<file path="config.mk">
export PLATFORM = ihp-sg13g2
export DESIGN_NAME = fb_scanout
export DESIGN_NICKNAME = d
export VERILOG_FILES = /design/src/rtl/fb_scanout.sv
export SDC_FILE = /design/constraint.sdc
export NUM_CORES = 1
export LEC_CHECK = 0
export BUFFER_PORTS_ARGS = -buffer_cell sg13g2_buf_2
export CORE_ASPECT_RATIO = 0.6
export CORE_MARGIN = 20
export CORE_UTILIZATION = 40
export DETAILED_ROUTE_END_ITERATION = 7
export MAX_ROUTING_LAYER = Metal4
export PLACE_DENSITY = 0.65
export RECOVER_POWER = 25
export SYNTH_ARGS = -nofsm -noshare
export SYNTH_HDL_FRONTEND = slang
export SYNTH_SLANG_ARGS = --single-unit
</file>
<file path="constraint.sdc">
create_clock -name clk_i -period 4.5 [get_ports clk_i]
set_clock_uncertainty 0.05 [all_clocks]
set_input_delay 0 -clock clk_i [delete_from_list [all_inputs] [get_ports clk_i]]
set_output_delay 0 -clock clk_i [all_outputs]
set_load 0.01 [all_outputs]
</file>
<file path="src/rtl/fb_scanout.sv">
// 640x480@60 raster generator and framebuffer scanout with 2x horizontal/vertical doubling.
// Three stages: raster counters -> framebuffer read issue -> RGB888 expansion and sync outputs.
module fb_scanout #(
  parameter int unsigned H_ACTIVE = 640,
  parameter int unsigned H_FP     = 16,
  parameter int unsigned H_SYNC   = 96,
  parameter int unsigned H_BP     = 48,
  parameter int unsigned V_ACTIVE = 480,
  parameter int unsigned V_FP     = 10,
  parameter int unsigned V_SYNC   = 2,
  parameter int unsigned V_BP     = 33,
  parameter logic        SYNC_POL = 1'b0,
  parameter int unsigned FB_WIDTH = H_ACTIVE / 2
) (
  input  logic        clk_i,
  input  logic        rst_i,
  input  logic        enable_i,
  output logic [16:0] fb_addr_o,
  output logic        fb_rd_o,
  input  logic [15:0] fb_dat_i,
  output logic [7:0]  red_o,
  output logic [7:0]  green_o,
  output logic [7:0]  blue_o,
  output logic        hsync_o,
  output logic        vsync_o,
  output logic        de_o,
  output logic        frame_o
);

  localparam int unsigned H_TOTAL = H_ACTIVE + H_FP + H_SYNC + H_BP;
  localparam int unsigned V_TOTAL = V_ACTIVE + V_FP + V_SYNC + V_BP;
  localparam int unsigned HW      = $clog2(H_TOTAL);
  localparam int unsigned VW      = $clog2(V_TOTAL);
  localparam int unsigned AW      = 17;
  localparam int unsigned HS_BEG  = H_ACTIVE + H_FP;
  localparam int unsigned HS_END  = HS_BEG + H_SYNC;
  localparam int unsigned VS_BEG  = V_ACTIVE + V_FP;
  localparam int unsigned VS_END  = VS_BEG + V_SYNC;

  typedef struct packed {
    logic active;
    logic hsync;
    logic vsync;
    logic frame;
  } timing_t;

  logic [HW-1:0] hcnt;
  logic [VW-1:0] vcnt;
  logic [AW-1:0] line_base;
  logic          h_last_c;
  logic          v_last_c;
  timing_t       s0_c;
  timing_t       s1;
  logic [4:0]    r5_c;
  logic [5:0]    g6_c;
  logic [4:0]    b5_c;

  assign h_last_c = (hcnt == HW'(H_TOTAL - 1));
  assign v_last_c = (vcnt == VW'(V_TOTAL - 1));
  assign {r5_c, g6_c, b5_c} = fb_dat_i;

  // Raster counters; line_base steps once per source line, i.e. after every odd visible line
  always_ff @(posedge clk_i or posedge rst_i) begin
    if (rst_i) begin
      hcnt      <= '0;
      vcnt      <= '0;
      line_base <= '0;
    end else if (h_last_c) begin
      hcnt <= '0;
      if (v_last_c) begin
        vcnt      <= '0;
        line_base <= '0;
      end else begin
        vcnt <= vcnt + VW'(1);
        if (vcnt[0] && (vcnt < VW'(V_ACTIVE))) begin
          line_base <= line_base + AW'(FB_WIDTH);
        end
      end
    end else begin
      hcnt <= hcnt + HW'(1);
    end
  end

  // Stage-0 timing decode from the raw counters
  always_comb begin
    s0_c        = '0;
    s0_c.active = (hcnt < HW'(H_ACTIVE)) && (vcnt < VW'(V_ACTIVE));
    s0_c.hsync  = (hcnt >= HW'(HS_BEG)) && (hcnt < HW'(HS_END));
    s0_c.vsync  = (vcnt >= VW'(VS_BEG)) && (vcnt < VW'(VS_END));
    s0_c.frame  = (hcnt == '0) && (vcnt == VW'(V_ACTIVE));
  end

  // Stage 1: read issue; hcnt/2 repeats each source pixel across two output pixels
  always_ff @(posedge clk_i or posedge rst_i) begin
    if (rst_i) begin
      fb_addr_o <= '0;
      fb_rd_o   <= 1'b0;
      s1        <= '0;
    end else begin
      fb_addr_o <= line_base + AW'(hcnt >> 1);
      fb_rd_o   <= s0_c.active & enable_i;
      s1        <= s0_c;
    end
  end

  // Stage 2: BRAM data arrives here; enable also masks pixels already in flight
  always_ff @(posedge clk_i or posedge rst_i) begin
    if (rst_i) begin
      red_o   <= '0;
      green_o <= '0;
      blue_o  <= '0;
      de_o    <= 1'b0;
      hsync_o <= ~SYNC_POL;
      vsync_o <= ~SYNC_POL;
      frame_o <= 1'b0;
    end else begin
      de_o    <= s1.active;
      hsync_o <= s1.hsync ? SYNC_POL : ~SYNC_POL;
      vsync_o <= s1.vsync ? SYNC_POL : ~SYNC_POL;
      frame_o <= s1.frame;
      if (s1.active && enable_i) begin
        red_o   <= {r5_c, r5_c[4:2]};
        green_o <= {g6_c, g6_c[5:4]};
        blue_o  <= {b5_c, b5_c[4:2]};
      end else begin
        red_o   <= '0;
        green_o <= '0;
        blue_o  <= '0;
      end
    end
  end

endmodule

</file>
==> results.md <==
- Outcome: finished with violations
- Violations in the final reports: max-fanout violations
- Slew @ Worst Pin: 0.340 ns
- FMAX: 686 MHz
- Maximum clock path buffer count: 2
- WS Path Type: flop to flop
- GR Metal3 Demand/Resource: 8.69%
- Worst setup margin: 3.04 ns
- GRT Residual Overflow: 0
- GR peak layer: Metal2
- Dpl ws: 3.05 ns
- Post-CTS Hold Buffers: 18
- Final Max Tran Viols: 0
- Metal2 usage: 11.9%
- CTS tree: done
- Initial antenna violation count: 0
- Distinct cells, synth: 33
- Post-Route WL: 9.49 mm
- Yosys top cell area share: 61.3%
- Worst path required time: 4.62 ns
- Port Buffer Count: 64
- Setup violators final: 0
- Syn avg cell area: 19.5 sq um
- Post CTS Setup Buffer Count: 0
- Fin nets: 414
- Clk pin slew, worst setup/hold paths: 0.03 ns
- Wire per inst: 23.7 um
- GR Util Metal4: 0%
- Worst VDD drop: 0.00356 V
- Layout cell share with drive strength beyond 1: 14.8%
- Sum of negative setup slack: 0 ns
- Area of the multi-input gates: 1950 sq um
- Fillers: 785
- Final worst-path cycle share: 32.4%
- CTS Buf Count: 17
- Ant. Diodes: 0
- Synthesized area: 5830 sq um
- Worst Hold Class: flop to flop
- Clk root buf: buf_8
- Vias: 2,243
- Pins over their fanout limit: 1
- # DRC: 0
- Syn Inst Count: 299
- Post-synth net total: 318
- Initial Util: 41.3%
- Hpwl dp: 7.15 mm
- Clock latency at the later pin of the worst-skew pair: 0.29 ns
- Largest net degree at the start of global routing: 17
- Hold Vio Cnt, Final: 0
- Worst setup SP type: flop
- Dominant cell type by area after synthesis: dfrbpq_1
- Die width: 196 um
- WP data arrival: 1.58 ns
- Crit end category: flop
- Cell Pwr Density: 226 nW/um^2
- Maxcap violations: 0
- Core area: 14,100 sq um
- Leak pwr: 0.473 uW
- Crit path max fanout: 8
- H-tree depth: 4
- Post-DRT Antenna Nets: 0
- Chip height: 134 um
- # resized after CTS: 0
- I/O pins: 65
- RSZ-0062 raised after global routing: no
- DIE AREA: 26,100 sq um
- Top cells by area, synth: dfrbpq_1 61%, xnor2_1 5.0%, o21ai_1 3.9%
- Flops & latches, synth: 73
- Post-synthesis sequential area ratio: 61.3%
- Number of global-route vias before repair: 2,433
- Count leader, synth: dfrbpq_1
- First-pass GRT wire length: 15.1 mm
- Num tapcells: 0
- Initial drt markers: 119
- Total track usage: 7.05%
- Vias per cell: 5.61
- Ys Warns: 1
- Relative slew slack: 86.4%
- GPL Wtd Cong: 0.641
- Synth Flop Type: dfrbpq_1
- CTS sink cnt: 73
- # rows: 24
- Top cells by count, synth: 73 x dfrbpq_1, 25 x o21ai_1, 24 x and2_1
- Reg area: 3580 sq um
- Area delta synth->final: 26.0%
- Min Clock Period, post-route: 1.46 ns
- Drt first pass iters: 4
-- per-stage QoR --
step	hold slack (ns)	utilization [%]	instance area, sq um	total power, uW	cells
after floorplan	0.0365	-	5830	901	299
after global placement	0.0995	44.8	6320	916	358
after detailed placement	0.101	44.8	6320	916	358
after CTS	0.144	52.5	7400	1680	400
after global routing	0.145	52.1	7350	1700	400
final	0.143	52.1	7350	1660	400
-- routing by layer --
layer	wire (um)	share of wire, %
Metal3	4460	47
Metal2	4960	52
Metal5	0	0
Metal4	65	0.69
-- cell usage in the layout (no fill, tap or decap), types with 3 or more instances in the layout --
| master | synthesis | routed |
|---|---|---|
| and3_1 | 6 | 6 |
| buf_16 | 0 | 16 |
| buf_2 | 3 | 33 |
| nor2_1 | 9 | 9 |
| dfrbpq_1 | 73 | 73 |
| a21oi_1 | 10 | 10 |
| nand2b_1 | 3 | 3 |
| nor2b_1 | 3 | 3 |
| nor3_1 | 6 | 6 |
| xnor2_1 | 20 | 20 |
| nand2_1 | 20 | 20 |
| o21ai_1 | 25 | 25 |
| nor4_1 | 9 | 9 |
| and2_1 | 24 | 24 |
| nand3_1 | 20 | 20 |
| inv_1 | 11 | 18 |
| xor2_1 | 5 | 5 |
| buf_1 | 20 | 53 |
| nor2_2 | 4 | 4 |
| dlygate4sd3_1 | 0 | 18 |
| and4_1 | 4 | 4 |
| or2_1 | 4 | 4 |
-- worst max-delay path, cell delays in order, from the launching register on --
cell      delay [ns]
dfrbpq_1        0.23
and4_1          0.25
nand2_2         0.08
buf_1           0.15
or2_1           0.21
buf_1           0.19
o21ai_1         0.13
o21ai_1         0.06
-- cell families (layout without fill, tap and decap cells) --
logic type / Yosys count / after routing / synth area share (%)
and+or+nand+nor: 121 / 121 / 20.0
DFF: 73 / 73 / 61.3
AOI/OAI and AO/OA: 40 / 40 / 6.53
buffers and inverters: 38 / 139 / 5.29
xor gates and xnor gates: 25 / 25 / 6.22
muxes: 2 / 2 / 0.622
-- final timing paths --
path                                         from                   endpoint  slack, ns  cells past startpoint
worst max-delay path            hcnt[1]$_DFF_PP0_  line_base[13]$_DFFE_PP0P_       3.04                      7
worst min-delay path              s1[2]$_DFF_PP0_          hsync_o$_DFF_PP1_       0.14                      0
worst max register to register  hcnt[1]$_DFF_PP0_  line_base[13]$_DFFE_PP0P_       3.04                      7
worst min register to register    s1[2]$_DFF_PP0_          hsync_o$_DFF_PP1_       0.14                      0
max in group asynchronous                   rst_i  line_base[14]$_DFFE_PP0P_       3.26                      6
min in group asynchronous                   rst_i     fb_addr_o[0]$_DFF_PP0_       0.37                      3
-- power by group --
part           total (uW)  switching [uW]  internal (uW)
Clock                 748             212            535
Sequential            878            1.31            876
Combinational        38.3            17.7           20.5
Total                1660             231           1430
-- sequential cells by signal, summed over array words and instances (netlist names) --
name       flops
fb_rd_o        1
red_o          5
hcnt          10
s1             4
green_o        6
blue_o         5
vsync_o        1
vcnt          10
frame_o        1
de_o           1
hsync_o        1
fb_addr_o     17
line_base     11
-- final cells by class --
class	count	area share, %
inverters	11	0.815
flip-flops and latches	73	48.7
clock inverters	7	0.519
multi-input cells	188	26.5
repair buffers	104	13.3
clock buffers	17	10.2
Power figures use the tool's default switching activity.
